==> config.mk <==
export PLATFORM = asap7
export DESIGN_NAME = register_bank
export DESIGN_NICKNAME = d
export VERILOG_FILES = /design/src/rtl/register_bank.sv
export SDC_FILE = /design/constraint.sdc
export NUM_CORES = 1
export LEC_CHECK = 0
export ABC_AREA = 1
export ABC_CLOCK_PERIOD_IN_PS = 830
export BUFFER_PORTS_ARGS = -buffer_cell BUFx4_ASAP7_75t_R
export CAP_MARGIN = 25
export CORE_ASPECT_RATIO = 1.2
export CORE_UTILIZATION = 64
export CORNER = TC
export CTS_CLUSTER_DIAMETER = 10
export DETAILED_ROUTE_END_ITERATION = 8
export PLACE_DENSITY = 0.82
export SYNTH_ARGS = -nofsm -noshare
export SYNTH_HDL_FRONTEND = slang
export SYNTH_SLANG_ARGS = --single-unit
==> constraint.sdc <==
# times in ps, capacitances in fF
create_clock -name clock -period 830 [get_ports clock]
set_clock_uncertainty 20 [all_clocks]
set_input_delay 249 -clock clock [delete_from_list [all_inputs] [get_ports clock]]
set_output_delay 249 -clock clock [all_outputs]
set_load 5 [all_outputs]
==> src/rtl/register_bank.sv <==
// Register bank for the multicycle datapath: one bus-loaded write port, two
// combinational read ports, a program-counter increment path and a one-level undo.
module register_bank #(
  parameter int                    DATA_WIDTH  = 16,
  parameter int                    NUM_REGS    = 8,
  parameter int                    PC_INDEX    = NUM_REGS - 1,
  parameter logic [DATA_WIDTH-1:0] RESET_VALUE = '0,
  localparam int                   ADDR_WIDTH  = $clog2(NUM_REGS)
) (
  input  logic                  clock,
  input  logic                  reset,
  input  logic [DATA_WIDTH-1:0] buswire,
  input  logic                  wren,
  input  logic [ADDR_WIDTH-1:0] wr_addr,
  input  logic                  incr_pc,
  input  logic                  undo,
  input  logic [ADDR_WIDTH-1:0] rd_addr_a,
  input  logic [ADDR_WIDTH-1:0] rd_addr_b,
  output logic [DATA_WIDTH-1:0] rd_data_a,
  output logic [DATA_WIDTH-1:0] rd_data_b,
  output logic [DATA_WIDTH-1:0] pc_out,
  output logic                  hist_valid
);

  // One extra bit so that NUM_REGS itself is representable for range checks.
  localparam logic [ADDR_WIDTH:0]   NUM_REGS_W = NUM_REGS[ADDR_WIDTH:0];
  localparam logic [ADDR_WIDTH-1:0] PC_ADDR    = PC_INDEX[ADDR_WIDTH-1:0];

  logic [DATA_WIDTH-1:0] regs_q [NUM_REGS];
  logic [DATA_WIDTH-1:0] regs_d [NUM_REGS];
  logic                  hist_valid_q, hist_valid_d;
  logic [ADDR_WIDTH-1:0] hist_addr_q,  hist_addr_d;
  logic [DATA_WIDTH-1:0] hist_value_q, hist_value_d;

  logic wr_ok;
  logic undo_ok;
  logic incr_ok;

  function automatic logic [DATA_WIDTH-1:0] pc_increment(input logic [DATA_WIDTH-1:0] v);
    return v + DATA_WIDTH'(1);
  endfunction

  function automatic logic addr_in_range(input logic [ADDR_WIDTH-1:0] a);
    return {1'b0, a} < NUM_REGS_W;
  endfunction

  always_comb begin
    wr_ok   = wren && addr_in_range(wr_addr);
    undo_ok = undo && hist_valid_q && !wr_ok;
    // A write or undo landing on the PC owns that register this cycle.
    incr_ok = incr_pc
              && !(wr_ok && (wr_addr == PC_ADDR))
              && !(undo_ok && (hist_addr_q == PC_ADDR));
  end

  always_comb begin
    regs_d       = regs_q;
    hist_valid_d = hist_valid_q;
    hist_addr_d  = hist_addr_q;
    hist_value_d = hist_value_q;

    if (incr_ok) begin
      regs_d[PC_INDEX] = pc_increment(regs_q[PC_INDEX]);
    end

    if (wr_ok) begin
      regs_d[wr_addr] = buswire;
      hist_valid_d    = 1'b1;
      hist_addr_d     = wr_addr;
      hist_value_d    = regs_q[wr_addr];
    end else if (undo_ok) begin
      regs_d[hist_addr_q] = hist_value_q;
      hist_valid_d        = 1'b0;
    end
  end

  always_ff @(posedge clock or posedge reset) begin
    if (reset) begin
      for (int i = 0; i < NUM_REGS; i++) begin
        regs_q[i] <= RESET_VALUE;
      end
      hist_valid_q <= 1'b0;
      hist_addr_q  <= '0;
      hist_value_q <= '0;
    end else begin
      regs_q       <= regs_d;
      hist_valid_q <= hist_valid_d;
      hist_addr_q  <= hist_addr_d;
      hist_value_q <= hist_value_d;
    end
  end

  // Reads see only registered state: no bypass from the write port.
  assign rd_data_a  = addr_in_range(rd_addr_a) ? regs_q[rd_addr_a] : '0;
  assign rd_data_b  = addr_in_range(rd_addr_b) ? regs_q[rd_addr_b] : '0;
  assign pc_out     = regs_q[PC_INDEX];
  assign hist_valid = hist_valid_q;

endmodule

==> asap7_excerpts/config.mk <==
# Excerpt of asap7/config.mk
# The design's config.mk overrides what is set with ?=.
export DONT_USE_CELLS          = *x1p*_ASAP7* *xp*_ASAP7*
export DONT_USE_CELLS          += SDF* ICG*
export PLACE_DENSITY ?= 0.60
export MIN_ROUTING_LAYER       ?= M2
export MIN_CLK_ROUTING_LAYER   ?= M4
export MAX_ROUTING_LAYER       ?= M7
==> asap7_excerpts/tech.lef <==
# Excerpt of asap7/lef/asap7_tech_1x_201209.lef
LAYER M2
  TYPE ROUTING ;
  DIRECTION HORIZONTAL ;
  WIDTH 0.018 ;
  PITCH 0.045 0.036 ;
END M2
LAYER M3
  TYPE ROUTING ;
  DIRECTION VERTICAL ;
  PITCH 0.036 ;
  WIDTH 0.018 ;
END M3
LAYER M4
  TYPE ROUTING ;
  DIRECTION HORIZONTAL ;
  PITCH 0.048 ;
  WIDTH 0.024 ;
END M4
LAYER M5
  TYPE ROUTING ;
  DIRECTION VERTICAL ;
  PITCH 0.048 ;
  WIDTH 0.024 ;
END M5
LAYER M6
  TYPE ROUTING ;
  DIRECTION HORIZONTAL ;
  PITCH 0.064 ;
  WIDTH 0.032 ;
END M6
LAYER M7
  TYPE ROUTING ;
  DIRECTION VERTICAL ;
  PITCH 0.064 ;
  WIDTH 0.032 ;
  TYPE ROUTING ;
  DIRECTION VERTICAL ;
END M7
# Excerpt of asap7/lef/asap7sc7p5t_28_R_1x_220121a.lef
SITE asap7sc7p5t
  CLASS CORE ;
  SIZE 0.054 BY 0.270 ;
END asap7sc7p5t
==> asap7_excerpts/setRC.tcl <==
# Excerpt of asap7/setRC.tcl
# Resistance in kohm and capacitance in fF, per um of wire. Final timing uses extracted values instead.
set_layer_rc -layer M2 -resistance 4.62311E-02 -capacitance 1.84542E-01
set_layer_rc -layer M3 -resistance 3.63251E-02 -capacitance 1.53955E-01
set_layer_rc -layer M4 -resistance 2.03083E-02 -capacitance 1.89434E-01
set_layer_rc -layer M5 -resistance 1.93005E-02 -capacitance 1.71593E-01
set_layer_rc -layer M6 -resistance 1.18619E-02 -capacitance 1.76146E-01
set_layer_rc -layer M7 -resistance 1.25311E-02 -capacitance 1.47030E-01
set_wire_rc -signal -resistance 3.23151E-02 -capacitance 1.73323E-01
set_wire_rc -clock -resistance 5.13971E-02 -capacitance 1.44549E-01
==> asap7_excerpts/cells.lib <==
/* Excerpt of the cell library that the flow read, with its values unchanged. It holds, for a
   selection of cell families, the type with the most total area after synthesis (run 1). It also
   covers part of the worst setup path after layout (run 1). Delay tables are given for some arcs of
   that path, cut to the rows and columns near its slews and loads. Of an arc's conditions, only
   those that set its delay on the path are kept. All files have the units and conditions of the
   first. Everything else is left out. */
/* asap7/lib/NLDM/asap7sc7p5t_AO_RVT_TT_nldm_211120.lib.gz */
library (asap7sc7p5t_AO_RVT_TT_nldm_211120) {
  delay_model : table_lookup;
  capacitive_load_unit (1,ff);
  leakage_power_unit : "1pW";
  time_unit : "1ps";
  voltage_unit : "1V";
  nom_temperature : 25;
  nom_voltage : 0.7;
  operating_conditions (PVT_0P7V_25C) {
    process : 1;
    temperature : 25;
    voltage : 0.7;
  }
  lu_table_template (delay_template_7x7_x1) {
    variable_1 : input_net_transition;
    variable_2 : total_output_net_capacitance;
  }
  cell (AO21x1_ASAP7_75t_R) {
    area : 0.08748;
    leakage_power () {
      value : 121.333;
    }
    pin (Y) {
      direction : output;
      function : "(A1 * A2) + (B)";
      timing () {
        related_pin : "B";
        timing_sense : positive_unate;
        timing_type : combinational;
        when : "(!A1 * A2)";
        cell_fall (delay_template_7x7_x1) {
          index_1 ("5, 10, 20, 40");
          index_2 ("0.72, 1.44");
          values ( \
            "20.81, 23.8612", \
            "22.0584, 25.1099", \
            "24.6174, 27.6486", \
            "28.9417, 32.0751" \
          );
        }
      }
    }
    pin (A1) {
      direction : input;
      capacitance : 0.556025;
    }
    pin (A2) {
      direction : input;
      capacitance : 0.57002;
    }
    pin (B) {
      direction : input;
      capacitance : 0.570737;
    }
  }
}
/* asap7/lib/NLDM/asap7sc7p5t_INVBUF_RVT_TT_nldm_220122.lib.gz */
library (asap7sc7p5t_INVBUF_RVT_TT_nldm_211120) {
  lu_table_template (delay_template_7x7_x1) {
    variable_1 : input_net_transition;
    variable_2 : total_output_net_capacitance;
  }
  cell (BUFx10_ASAP7_75t_R) {
    area : 0.20412;
    pin (Y) {
      direction : output;
      function : "A";
      timing () {
        related_pin : "A";
        timing_sense : positive_unate;
        timing_type : combinational;
        cell_fall (delay_template_7x7_x1) {
          index_1 ("40, 80, 160");
          index_2 ("11.52, 23.04, 46.08");
          values ( \
            "37.1681, 42.0433, 50.4936", \
            "48.0645, 53.2207, 61.8474", \
            "63.0703, 68.6556, 77.7016" \
          );
        }
      }
    }
    pin (A) {
      direction : input;
      capacitance : 1.20694;
    }
  }
  cell (BUFx4_ASAP7_75t_R) {
    area : 0.10206;
    pin (Y) {
      direction : output;
      function : "A";
      timing () {
        related_pin : "A";
        timing_sense : positive_unate;
        timing_type : combinational;
        cell_rise (delay_template_7x7_x1) {
          index_1 ("5, 10, 20");
          index_2 ("2.88, 5.76");
          values ( \
            "23.7587, 27.5835", \
            "25.4088, 29.4016", \
            "28.9771, 32.7854" \
          );
        }
      }
    }
    pin (A) {
      direction : input;
      capacitance : 0.538751;
    }
  }
  cell (INVx2_ASAP7_75t_R) {
    area : 0.05832;
    pin (Y) {
      direction : output;
      function : "!A";
      timing () {
        related_pin : "A";
        timing_sense : negative_unate;
        timing_type : combinational;
        cell_fall (delay_template_7x7_x1) {
          index_1 ("10, 20");
          index_2 ("5.76, 11.52, 23.04");
          values ( \
            "14.5092, 23.8839, 42.5137", \
            "18.1067, 27.4291, 46.1422" \
          );
        }
      }
    }
    pin (A) {
      direction : input;
      capacitance : 1.19281;
    }
  }
}
/* asap7/lib/NLDM/asap7sc7p5t_OA_RVT_TT_nldm_211120.lib.gz */
library (asap7sc7p5t_OA_RVT_TT_nldm_211120) {
  cell (OAI21x1_ASAP7_75t_R) {
    area : 0.11664;
    leakage_power () {
      value : 140.085;
    }
    pin (Y) {
      direction : output;
      function : "(!A1 * !A2) + (!B)";
    }
    pin (A1) {
      direction : input;
      capacitance : 1.1124;
    }
    pin (A2) {
      direction : input;
      capacitance : 0.952497;
    }
    pin (B) {
      direction : input;
      capacitance : 1.25069;
    }
  }
}
/* asap7/lib/NLDM/asap7sc7p5t_SEQ_RVT_TT_nldm_220123.lib */
library (asap7sc7p5t_SEQ_RVT_TT_nldm_220123) {
  cell (DFFASRHQNx1_ASAP7_75t_R) {
    area : 0.37908;
    leakage_power () {
      value : 288.555;
    }
    pin (QN) {
      direction : output;
      function : "IQN";
    }
    pin (CLK) {
      direction : input;
      capacitance : 0.462899;
    }
    pin (D) {
      direction : input;
      capacitance : 0.561679;
    }
    pin (RESETN) {
      direction : input;
      capacitance : 0.73979;
    }
    pin (SETN) {
      direction : input;
      capacitance : 1.07945;
    }
    ff (IQN,IQNN) {
      clear : "!SETN";
      clocked_on : "CLK";
      next_state : "!D";
      preset : "!RESETN";
    }
  }
}
/* asap7/lib/NLDM/asap7sc7p5t_SIMPLE_RVT_TT_nldm_211120.lib.gz */
library (asap7sc7p5t_SIMPLE_RVT_TT_nldm_211120) {
  lu_table_template (delay_template_7x7_x1) {
    variable_1 : input_net_transition;
    variable_2 : total_output_net_capacitance;
  }
  cell (NAND2x1_ASAP7_75t_R) {
    area : 0.08748;
    leakage_power () {
      value : 91.2355;
    }
    pin (Y) {
      direction : output;
      function : "(!A) + (!B)";
      timing () {
        related_pin : "A";
        timing_sense : negative_unate;
        timing_type : combinational;
        cell_rise (delay_template_7x7_x1) {
          index_1 ("5, 10, 20");
          index_2 ("0.72, 1.44");
          values ( \
            "10.3771, 13.3413", \
            "12.0925, 15.154", \
            "15.7507, 18.7545" \
          );
        }
      }
    }
    pin (A) {
      direction : input;
      capacitance : 0.990183;
    }
    pin (B) {
      direction : input;
      capacitance : 0.990331;
    }
  }
  cell (NOR2x1_ASAP7_75t_R) {
    area : 0.08748;
    leakage_power () {
      value : 82.0628;
    }
    pin (Y) {
      direction : output;
      function : "(!A * !B)";
    }
    pin (A) {
      direction : input;
      capacitance : 1.00136;
    }
    pin (B) {
      direction : input;
      capacitance : 1.01718;
    }
  }
}
; The excerpt's cells in the synthesized netlist (run 1)
[synth_cells_by_type]
columns = lib_cell, count, total_area_um2
row1 = DFFASRHQNx1, 148, 56.104
row2 = AO21x1, 350, 30.618
row3 = OAI21x1, 119, 13.880
row4 = NAND2x1, 129, 11.285
row5 = NOR2x1, 112, 9.798
row6 = INVx2, 9, 0.525
row7 = BUFx4, 1, 0.102
row8 = other types (31), 524, 51.569
row9 = total, 1392, 173.881

; Worst setup path after layout (run 1), arc by arc
; With extracted wires. A load is pins plus wire; the timer also models wire resistance, so a delay can differ from the table's value at that load.
[layout_launch]
path_type = input-to-output
input_arrival_ps = 249.0
[layout_path_arcs]
columns = lib_cell, arc, edges, input_wire_delay_ps, in_slew_ps, output_load_fF, cell_delay_ps
row1 = BUFx4, A to Y, rise to rise, 0.0, 0.1, 2.52, 21.6
row2 = INVx2, A to Y, rise to fall, 0.2, 12.8, 13.23, 25.9
row3 = BUFx10, A to Y, fall to fall, 4.2, 52.2, 28.80, 41.2
row4 = AO21x1, A1 to Y, fall to fall, 17.4, 61.9, 0.76, 34.2
row5 = AO21x1, B to Y, fall to fall, 0.1, 11.7, 0.70, 22.4
row6 = AO21x1, A1 to Y, fall to fall, 0.1, 12.6, 0.99, 23.1
row7 = NAND2x1, A to Y, fall to rise, 0.1, 12.4, 0.58, 12.4
row8 = BUFx4, A to Y, rise to rise, 0.0, 12.6, 5.31, 29.4
[layout_path_end]
t_arrival_ps = 481.9
required_ps = 561.0
slack_ps = 79.1

==> results.yml, run 1 <==
clock_network:
  cts_buffers: 17
  cts.hold.buffers_added: 0
  clk_pin_slew_worst_paths_ps: 16
  h-tree-depth: 4
  root_buffer: "BUFx4"
  clock-sinks: 148
  clockBufferDepth: 2
  cts_resized: 0
  cts_setup_buffers: 0
  tritoncts: "built"
  clkLatencyLatePin_ps: 88
timing:
  rsz0062_at_grt: "no"
  max_freq_mhz: 1330
  finalCritPeriodShare_pct: 90.5
  hold-worst-slack_ps: 43.2
  finalSetupTns_ps: 0
  fin_crit_ps: 751
  relSlewSlack_pct: 27.7
  tightest_slew_ps: 231
  drv_slew: 0
  finalHoldViolCount: 0
  setup_viol: 0
synthesis:
  yosysSeqAreaShare_pct: 32.3
  yosys.area.top_type: "DFFASRHQNx1"
  synth_async_sr_flop_share_pct: 100
  synth-main-ff-cell: "DFFASRHQNx1"
  synth_compound_area_share_pct: 40.1
  synth_warnings: 1
  netlist_area_um2: 174
  synth-simple-area-share_pct: 18.5
  synth_top_area_share_pct: 32.3
  syn_inst: 1392
  avgSynthCellArea_um2: 0.125
  synth_xor_area_share_pct: 0.0922
  ys_seq_elements: 148
  synth_comb_area_leader: "compound AO/OA/AOI/OAI gates"
  synth_area_leaders: "DFFASRHQNx1 (32%), AO21x1 (18%), OAI21x1 (8.0%)"
  synth-adder-area-share_pct: 0
  synth.distinct_cells: 38
global_routing:
  grt_usage_pct: 18.2
  grt_pass1_vias: 12900
  grt-ovfl-total: 0
  grt_max_degree: 67
  grt_pass1_wl_um: 7600
detailed_routing:
  num_vias: 15000
  vias_per_cell: 8.96
  post-route-drc-count: 0
  firstDrtPassIters: 4
  wirelength_um: 5190
  drt-initial-drc-count: 431
  antenna_left: 0
  routed_wire_length_per_instance_um: 3.10
setup_path:
  worstSetupEndpointType: "output pin"
  reg2reg_setup_slack_ps: 435
  path_class: "primary input to output pin"
  worstPathRequired_ps: 561
  start_kind: "primary input"
  cp_data_arrival_time_ps: 482
  path_max_fanout: 36
floorplanning:
  die_height_um: 20.1
  initial_core_util_pct: 65.0
  dieArea_um2: 342
  die_x_um: 17.0
  rows: 66
  coreArea_um2: 268
  pin_count: 79
placed_design:
  numPortBuffers: 78
  gp_congestion: 0.617
  dp_cells: 1643
  dp_hpwl_um: 3440
final_layout:
  final_common_cell: "AO21x1"
  antennaDiodeCount: 0
  synthToLayoutAreaGrowth_pct: 8.58
  finalNonFillerCells: 1672
  final_cell_mix: "AO21x1 (350), DFFASRHQNx1 (148), TIEHIx1 (148), NAND2x1 (129), OAI21x1 (119)"
  fin_util_pct: 70.6
  layout.nets: 1560
  drive_gt1_share_pct: 18.2
pwr:
  swShare_pct: 41.1
  internal_power_mw: 0.514
  p_leak_nw: 135
  max-vdd-ir-drop_v: 0.00227
  clkPwrFrac_pct: 22.8
  p_per_area_nw_per_um2: 4630
  p_sw_mw: 0.360
  power_frac_seq_pct: 40.5
  power_frac_comb_pct: 36.7
status:
  status: "finished, final reports clean"
job:
  cap_violations: 0
min_path:
  hold_path_class: "flip-flop to flip-flop"
sequential cells by signal, indices dropped and copies added (netlist names):
register and flops:
regs_q 112, pc_out 16, hist_valid 1, hist_value_q 16
hist_addr_q 3
power groups by stage:
stage / logic (mW) / clock network [mW] / registers, mW
3_5_place_dp: 0.317 / 0 / 0.354
3_3_place_gp: 0.314 / 0 / 0.353
2_1_floorplan: 0.272 / 0 / 0.333
5_1_grt: 0.332 / 0.205 / 0.356
6_report: 0.321 / 0.199 / 0.354
4_1_cts: 0.318 / 0.199 / 0.350
metal layers:
layer  track usage [%]  wire length [µm]
M3                37.0              2520
M5                4.19               211
M2                41.1              1390
M4                6.73              1060
M6                   0                 4
M7                   0                 0
final cells by class:
type                       instances  area, µm²
sequential                       148       56.1
tap                              132       3.85
clock buffer                      23       4.48
tie                              148       6.47
fill                            1463       78.7
clock inverter                     6      0.525
inverter                          93       4.33
timing repair buffer             108       10.9
multi-input combinational       1014        102
cell families after synthesis:
kind of cell,count (synthesis)
AOI/OAI and AO/OA,668
xor gates and xnor gates,1
buffers and inverters,229
DFF,148
other,1
and+or+nand+nor,345
synth_stat cells, types with 7 or more instances:
cell,n
AO21x1,350
DFFASRHQNx1,148
NAND2x1,129
OAI21x1,119
NOR2x1,112
BUFx2,105
INVx1,83
OA21x2,68
OA22x2,35
AOI22x1,34
OR3x1,31
AOI21x1,29
OR4x1,21
BUFx3,18
AO221x1,16
AND3x1,12
AND2x2,10
INVx2,9
AO32x1,8
AND4x1,7
stage by stage:
stage	setup slack, ps	power [mW]	instance area [µm²]
5_1_grt	73.5	0.893	189
2_1_floorplan	157	0.606	180
4_1_cts	92.0	0.867	189
3_5_place_dp	92.4	0.671	184
6_report	79.1	0.874	189
3_3_place_gp	93.9	0.667	184
worst max-delay path, cell delays in order:
cell and delay [ps]:
BUFx4 22, INVx2 26, BUFx10 41, AO21x1 34, AO21x1 22, AO21x1 23, NAND2x1 12, BUFx4 29
path summary, 6_finish.rpt:
check / startpoint / end / cells after the start
worst min-delay path: regs_q[99] / regs_q[99] / 1
worst min register to register: regs_q[99] / regs_q[99] / 1
min in group asynchronous: reset / regs_q[76] / 2
worst max-delay path: rd_addr_a[0] / rd_data_a[11] / 8
max in group asynchronous: reset / regs_q[65] / 3
worst max register to register: hist_addr_q[2] / pc_out[15] / 8
Note: power is estimated with default switching activity, not from simulation.
==> run 2: changes to the inputs <==
--- a/config.mk
+++ b/config.mk
@@ -6,15 +6,15 @@
 export NUM_CORES = 1
 export LEC_CHECK = 0
 export ABC_AREA = 1
-export ABC_CLOCK_PERIOD_IN_PS = 830
+export ABC_CLOCK_PERIOD_IN_PS = 700
 export BUFFER_PORTS_ARGS = -buffer_cell BUFx4_ASAP7_75t_R
 export CAP_MARGIN = 25
 export CORE_ASPECT_RATIO = 1.2
-export CORE_UTILIZATION = 64
+export CORE_UTILIZATION = 62
 export CORNER = TC
 export CTS_CLUSTER_DIAMETER = 10
 export DETAILED_ROUTE_END_ITERATION = 8
-export PLACE_DENSITY = 0.82
+export PLACE_DENSITY = 0.8
 export SYNTH_ARGS = -nofsm -noshare
 export SYNTH_HDL_FRONTEND = slang
 export SYNTH_SLANG_ARGS = --single-unit
==> constraint.sdc (replaced) <==
# times in ps, capacitances in fF
create_clock -name clock -period 700 [get_ports clock]
set_clock_uncertainty 20 [all_clocks]
set_input_delay 140 -clock clock [delete_from_list [all_inputs] [get_ports clock]]
set_output_delay 140 -clock clock [all_outputs]
set_load 5 [all_outputs]
==> run 2 against run 1 <==
Compared with the run above:
- critical path depth is the same
- power grew 18%
- worst hold slack lost 0.30 ps
- core utilization shrank 2.2 points
- sequential share of layout area grew 0.055 points
- largest power group unchanged
==> results.yml, run 2 (same netlist as run 1, synthesis figures left out) <==
global_routing:
  grt_pass1_vias: 13000
  grt_pass1_wl_um: 7760
  grt_max_degree: 80
  grt-ovfl-total: 0
  grt_usage_pct: 18.1
clock_network:
  clkLatencyLatePin_ps: 88
  clockBufferDepth: 2
  cts_resized: 0
  clock-sinks: 148
  cts_setup_buffers: 0
  root_buffer: "BUFx4"
  cts.hold.buffers_added: 0
  h-tree-depth: 4
  cts_buffers: 17
  tritoncts: "built"
  clk_pin_slew_worst_paths_ps: 15
timing:
  finalCritPeriodShare_pct: 85.8
  relSlewSlack_pct: 13.4
  setup_viol: 0
  rsz0062_at_grt: "no"
  max_freq_mhz: 1660
  tightest_slew_ps: 277
  finalHoldViolCount: 0
  finalSetupTns_ps: 0
  fin_crit_ps: 601
  drv_slew: 0
status:
  status: "finished, final reports clean"
setup_path:
  crit_family: "buffers and inverters"
  cpPeakStageDelay_ps: 70
  path_buf_inv: 4
  worstSetupEndpointType: "output pin"
  path_cells: "BUFx4 -> INVx1 -> BUFx6f -> AO21x1 -> AO21x1 -> AO21x1 -> NAND2x1 -> BUFx4"
  cp_common_cell: "AO21x1"
  path_max_fanout: 33
  start_kind: "primary input"
  cp_slowest_cell: "INVx1"
  cp_data_arrival_time_ps: 441
  path_class: "primary input to output pin"
  worstPathRequired_ps: 540
min_path:
  hold_path_class: "flip-flop to flip-flop"
pwr:
  p_per_area_nw_per_um2: 5490
  clkPwrFrac_pct: 22.8
  internal_power_mw: 0.608
  p_sw_mw: 0.426
  power_frac_seq_pct: 40.5
  swShare_pct: 41.2
  power_frac_comb_pct: 36.7
  max-vdd-ir-drop_v: 0.00302
  p_leak_nw: 135
final_layout:
  final_cell_mix: "AO21x1 (350), DFFASRHQNx1 (148), TIEHIx1 (148), NAND2x1 (129), OAI21x1 (119)"
  antennaDiodeCount: 0
  drive_gt1_share_pct: 18.0
  finalNonFillerCells: 1670
  layout.nets: 1556
  fin_util_pct: 68.4
  synthToLayoutAreaGrowth_pct: 8.38
  largest_reg_flops: 112
  largest_register: "regs_q"
  final_common_cell: "AO21x1"
  fillCellCount: 1556
detailed_routing:
  routed_wire_length_per_instance_um: 3.18
  m3WireLength_um: 2590
  num_vias: 15000
  vias_per_cell: 8.98
  antenna_left: 0
  wirelength_um: 5310
  top_layer: "M6"
  drt-initial-drc-count: 442
  firstDrtPassIters: 4
  post-route-drc-count: 0
  wl_m2_um: 1450
  wl_m4_um: 1060
floorplanning:
  coreArea_um2: 275
  initial_core_util_pct: 63.1
  rows: 67
  die_height_um: 20.3
  dieArea_um2: 352
  pin_count: 79
  die_x_um: 17.3
job:
  cap_violations: 0
placed_design:
  dp_hpwl_um: 3390
  gp_congestion: 0.616
  numPortBuffers: 78
  dp_cells: 1641
[run 2: cell type report]
class | count | area [µm²] | area share [%]
multi-input cells | 1014 | 102 | 54.2
flip-flops and latches | 148 | 56.1 | 29.8
well taps | 134 | 3.91 | 2.07
repair buffers | 104 | 10.5 | 5.59
clock buffers | 23 | 4.43 | 2.35
tie cells | 148 | 6.47 | 3.44
clock inverters | 6 | 0.510 | 0.271
inverters | 93 | 4.33 | 2.30
[run 2: worst reg2reg max path: stages (launching register included)]
cell and delay (ps):
DFFASRHQNx1 79, NOR2x1 37, NAND3x2 68, INVx5 37, NOR2x2 52, OAI21x1 26, NAND2x1 24, AOI21x1 18
NAND2x2 18
[run 2: stage by stage]
| step | setup WS (ps) | total power [mW] | hold WS [ps] | area, µm² |
|---|---|---|---|---|
| 2_1_floorplan | 139 | 0.718 | 39.0 | 180 |
| 3_3_place_gp | 116 | 0.789 | 41.4 | 184 |
| 3_5_place_dp | 117 | 0.794 | 42.7 | 184 |
| 4_1_cts | 116 | 1.03 | 42.3 | 188 |
| 5_1_grt | 101 | 1.06 | 44.1 | 188 |
| 6_report | 99.4 | 1.03 | 42.9 | 188 |
[run 2: path summary, 6_finish.rpt]
check	from	end	slack [ps]	cells after the start
max in group asynchronous	reset	regs_q[123]	428	3
min	regs_q[41]	regs_q[41]	43	1
min reg2reg	regs_q[41]	regs_q[41]	43	1
max reg2reg	hist_addr_q[2]	pc_out[10]	302	8
max	rd_addr_a[1]	rd_data_a[14]	99	8
min in group asynchronous	reset	hist_valid	69	2
[run 2: power groups by stage]
stage	clock network (mW)	registers [mW]	logic, mW
after floorplan	0	0.395	0.323
after global placement	0	0.418	0.372
after detailed placement	0	0.419	0.375
after CTS	0.235	0.414	0.376
after global routing	0.243	0.422	0.393
final	0.236	0.419	0.380
[run 2: metal layers]
layer  vias up  GRT usage (%)
M5           9           4.30
M3        1874           37.0
M1        4980              -
M4         247           6.91
M2        7893           40.4
M7           -              0
M6           0              0
==> run 3: changes to the inputs <==
--- a/config.mk
+++ b/config.mk
@@ -5,7 +5,6 @@
 export SDC_FILE = /design/constraint.sdc
 export NUM_CORES = 1
 export LEC_CHECK = 0
-export ABC_AREA = 1
 export ABC_CLOCK_PERIOD_IN_PS = 700
 export BUFFER_PORTS_ARGS = -buffer_cell BUFx4_ASAP7_75t_R
 export CAP_MARGIN = 25
==> run 3 against run 2 <==
Compared with the run above:
- clock power decreased by 4%
- critical endpoint is now rd_data_b[12]
- design area shrank 8.0%
- cell count shrank 11%
- area after synthesis fell by 9.4%
- maximum frequency fell by 5.5%
- worst hold slack worse by 6.6 ps
- sequential cell count is the same
==> results.yml, run 3 <==
status:
  status: "finished, final reports clean"
floorplanning:
  pin_count: 79
  rows: 64
  dieArea_um2: 322
  die_x_um: 16.6
  coreArea_um2: 251
  die_height_um: 19.5
  initial_core_util_pct: 62.8
detailed_routing:
  drt-initial-drc-count: 624
  wirelength_um: 5010
  antenna_left: 0
  post-route-drc-count: 0
  routed_wire_length_per_instance_um: 3.38
  vias_per_cell: 9.52
  num_vias: 14100
  firstDrtPassIters: 5
synthesis:
  synth_warnings: 1
  yosys-top-cells-count: "NOR2x1 (151), DFFASRHQNx1 (148), AO221x1 (116)"
  syn_inst: 1202
  ys_seq_elements: 148
  synth_compound_area_share_pct: 33.1
  synth_top_area_share_pct: 35.6
  avgSynthCellArea_um2: 0.131
  yosysSeqAreaShare_pct: 35.6
  synth-main-ff-cell: "DFFASRHQNx1"
  synth-simple-area-share_pct: 21.2
  netlist_area_um2: 158
  synth_async_sr_flop_share_pct: 100
  synth.distinct_cells: 36
  yosys.area.top_type: "DFFASRHQNx1"
  synth_comb_area_leader: "compound AO/OA/AOI/OAI gates"
  synth_area_leaders: "DFFASRHQNx1 (36%), AO221x1 (11%), NOR2x1 (8.4%)"
  synth_xor_area_share_pct: 0.944
  synth.most_common_cell: "NOR2x1"
  synth-adder-area-share_pct: 0
placed_design:
  numPortBuffers: 78
  dp_hpwl_um: 3170
  gp_congestion: 0.622
pwr:
  p_per_area_nw_per_um2: 6130
  power_mw: 1.06
  p_leak_nw: 112
  max-vdd-ir-drop_v: 0.00272
final_layout:
  antennaDiodeCount: 0
  final_common_cell: "NOR2x1"
  fillCellCount: 1362
  largest_reg_flops: 112
  layout.nets: 1375
  largest_register: "regs_q"
  final_cell_mix: "NOR2x1 (151), DFFASRHQNx1 (148), TIEHIx1 (148), AO221x1 (116), INVx1 (114)"
  drive_gt1_share_pct: 26.3
  multi_input_area_um2: 87.1
  seqCellArea_um2: 56.1
  synthToLayoutAreaGrowth_pct: 10.0
setup_path:
  cp_slowest_cell: "INVx1"
  r2r_cells: 6
  start_kind: "primary input"
  path_max_fanout: 41
  r2r-start: "pc_out[2]"
  reg2reg_setup_slack_ps: 319
  path_class: "primary input to output pin"
  cp_common_cell: "BUFx4"
  worstSetupEndpointType: "output pin"
  cp_data_arrival_time_ps: 475
  cpPeakStageDelay_ps: 96
  critPathLaunch: "rd_addr_b[0]"
  worstPathRequired_ps: 540
  path_buf_inv: 3
  path_cells: "BUFx4 -> INVx1 -> OA211x2 -> AO21x1 -> OA21x2 -> BUFx4"
  r2r-end: "pc_out[15]"
  crit_family: "buffers and inverters"
min_path:
  hold_path_depth: 1
  hold_path_class: "flip-flop to flip-flop"
  min_to: "hist_value_q[8]"
  min-delay-start: "hist_value_q[8]"
timing:
  tightest_slew_ps: 241
  finalHoldViolCount: 0
  finalCritPeriodShare_pct: 90.8
  finalSetupTns_ps: 0
  setup_viol: 0
  drv_slew: 0
  rsz0062_at_grt: "no"
  fin_crit_ps: 635
  max_freq_mhz: 1570
  relSlewSlack_pct: 24.8
global_routing:
  grt_pass1_wl_um: 7130
  grt_max_degree: 86
  grt-ovfl-total: 0
  grt_usage_pct: 18.1
  grt_pass1_vias: 11700
clock_network:
  clk_pin_slew_worst_paths_ps: 16
  clock-sinks: 148
  cts.hold.buffers_added: 0
  clockBufferDepth: 2
  h-tree-depth: 4
  clkLatencyLatePin_ps: 87
  cts_setup_buffers: 0
  cts_resized: 0
  root_buffer: "BUFx4"
  cts_buffers: 17
  tritoncts: "built"
job:
  cap_violations: 0
-- run 3: worst max path at each step --
| stage | endpoint | cells after the start |
|---|---|---|
| global route | rd_data_a[11] | 6 |
| CTS | rd_data_a[12] | 6 |
| detailed placement | rd_data_a[12] | 6 |
| finish | rd_data_b[12] | 6 |
| global placement | rd_data_a[11] | 6 |
| floorplan | hist_addr_q[0] | 1 |
-- run 3: cell type report --
| type | instances | share of cell area [%] |
|---|---|---|
| multi-input cells | 815 | 50.2 |
| clock inverters | 8 | 0.353 |
| well taps | 128 | 2.15 |
| inverters | 116 | 2.96 |
| flip-flops and latches | 148 | 32.4 |
| repair buffers | 99 | 5.82 |
| clock buffers | 21 | 2.38 |
| tie cells | 148 | 3.73 |
-- run 3: where the power goes --
part	switching, mW	total, mW	internal [mW]	leakage [nW]
clock network	0.101	0.227	0.126	6.79
logic	0.202	0.413	0.211	79.0
registers	0.107	0.422	0.315	25.9
-- run 3: logic make-up (layout without fill, tap and decap cells) --
group | Yosys count | in the layout
AO/OA/AOI/OAI | 431 | 431
AND/OR/NAND/NOR | 375 | 375
buffers and inverters | 238 | 244
flip-flops | 148 | 148
XOR/XNOR | 9 | 9
other | 1 | 148
-- run 3: metrics by stage --
stage / util, % / cells / setup slack, ps / area, µm² / hold slack (ps)
4_1_cts: 69.1 / 1483 / 86.2 / 173 / 36.5
6_report: 69.1 / 1483 / 64.7 / 173 / 36.4
3_3_place_gp: 67.2 / 1454 / 93.7 / 169 / 36.2
5_1_grt: 69.1 / 1483 / 66.5 / 173 / 37.3
3_5_place_dp: 67.2 / 1454 / 85.6 / 169 / 36.9
2_1_floorplan: - / 1349 / 139 / 164 / 35.2
-- run 3: per-layer routing --
metal | routed length, µm | share of wire (%) | up-vias | track usage (%)
M1 | - | - | 4491 | -
M2 | 1340 | 27 | 7426 | 40.3
M3 | 2450 | 49 | 1922 | 37.3
M4 | 1010 | 20 | 268 | 6.25
M5 | 210 | 4.2 | 7 | 4.78
M6 | 4 | 0.080 | 0 | 0
M7 | 0 | 0 | - | 0
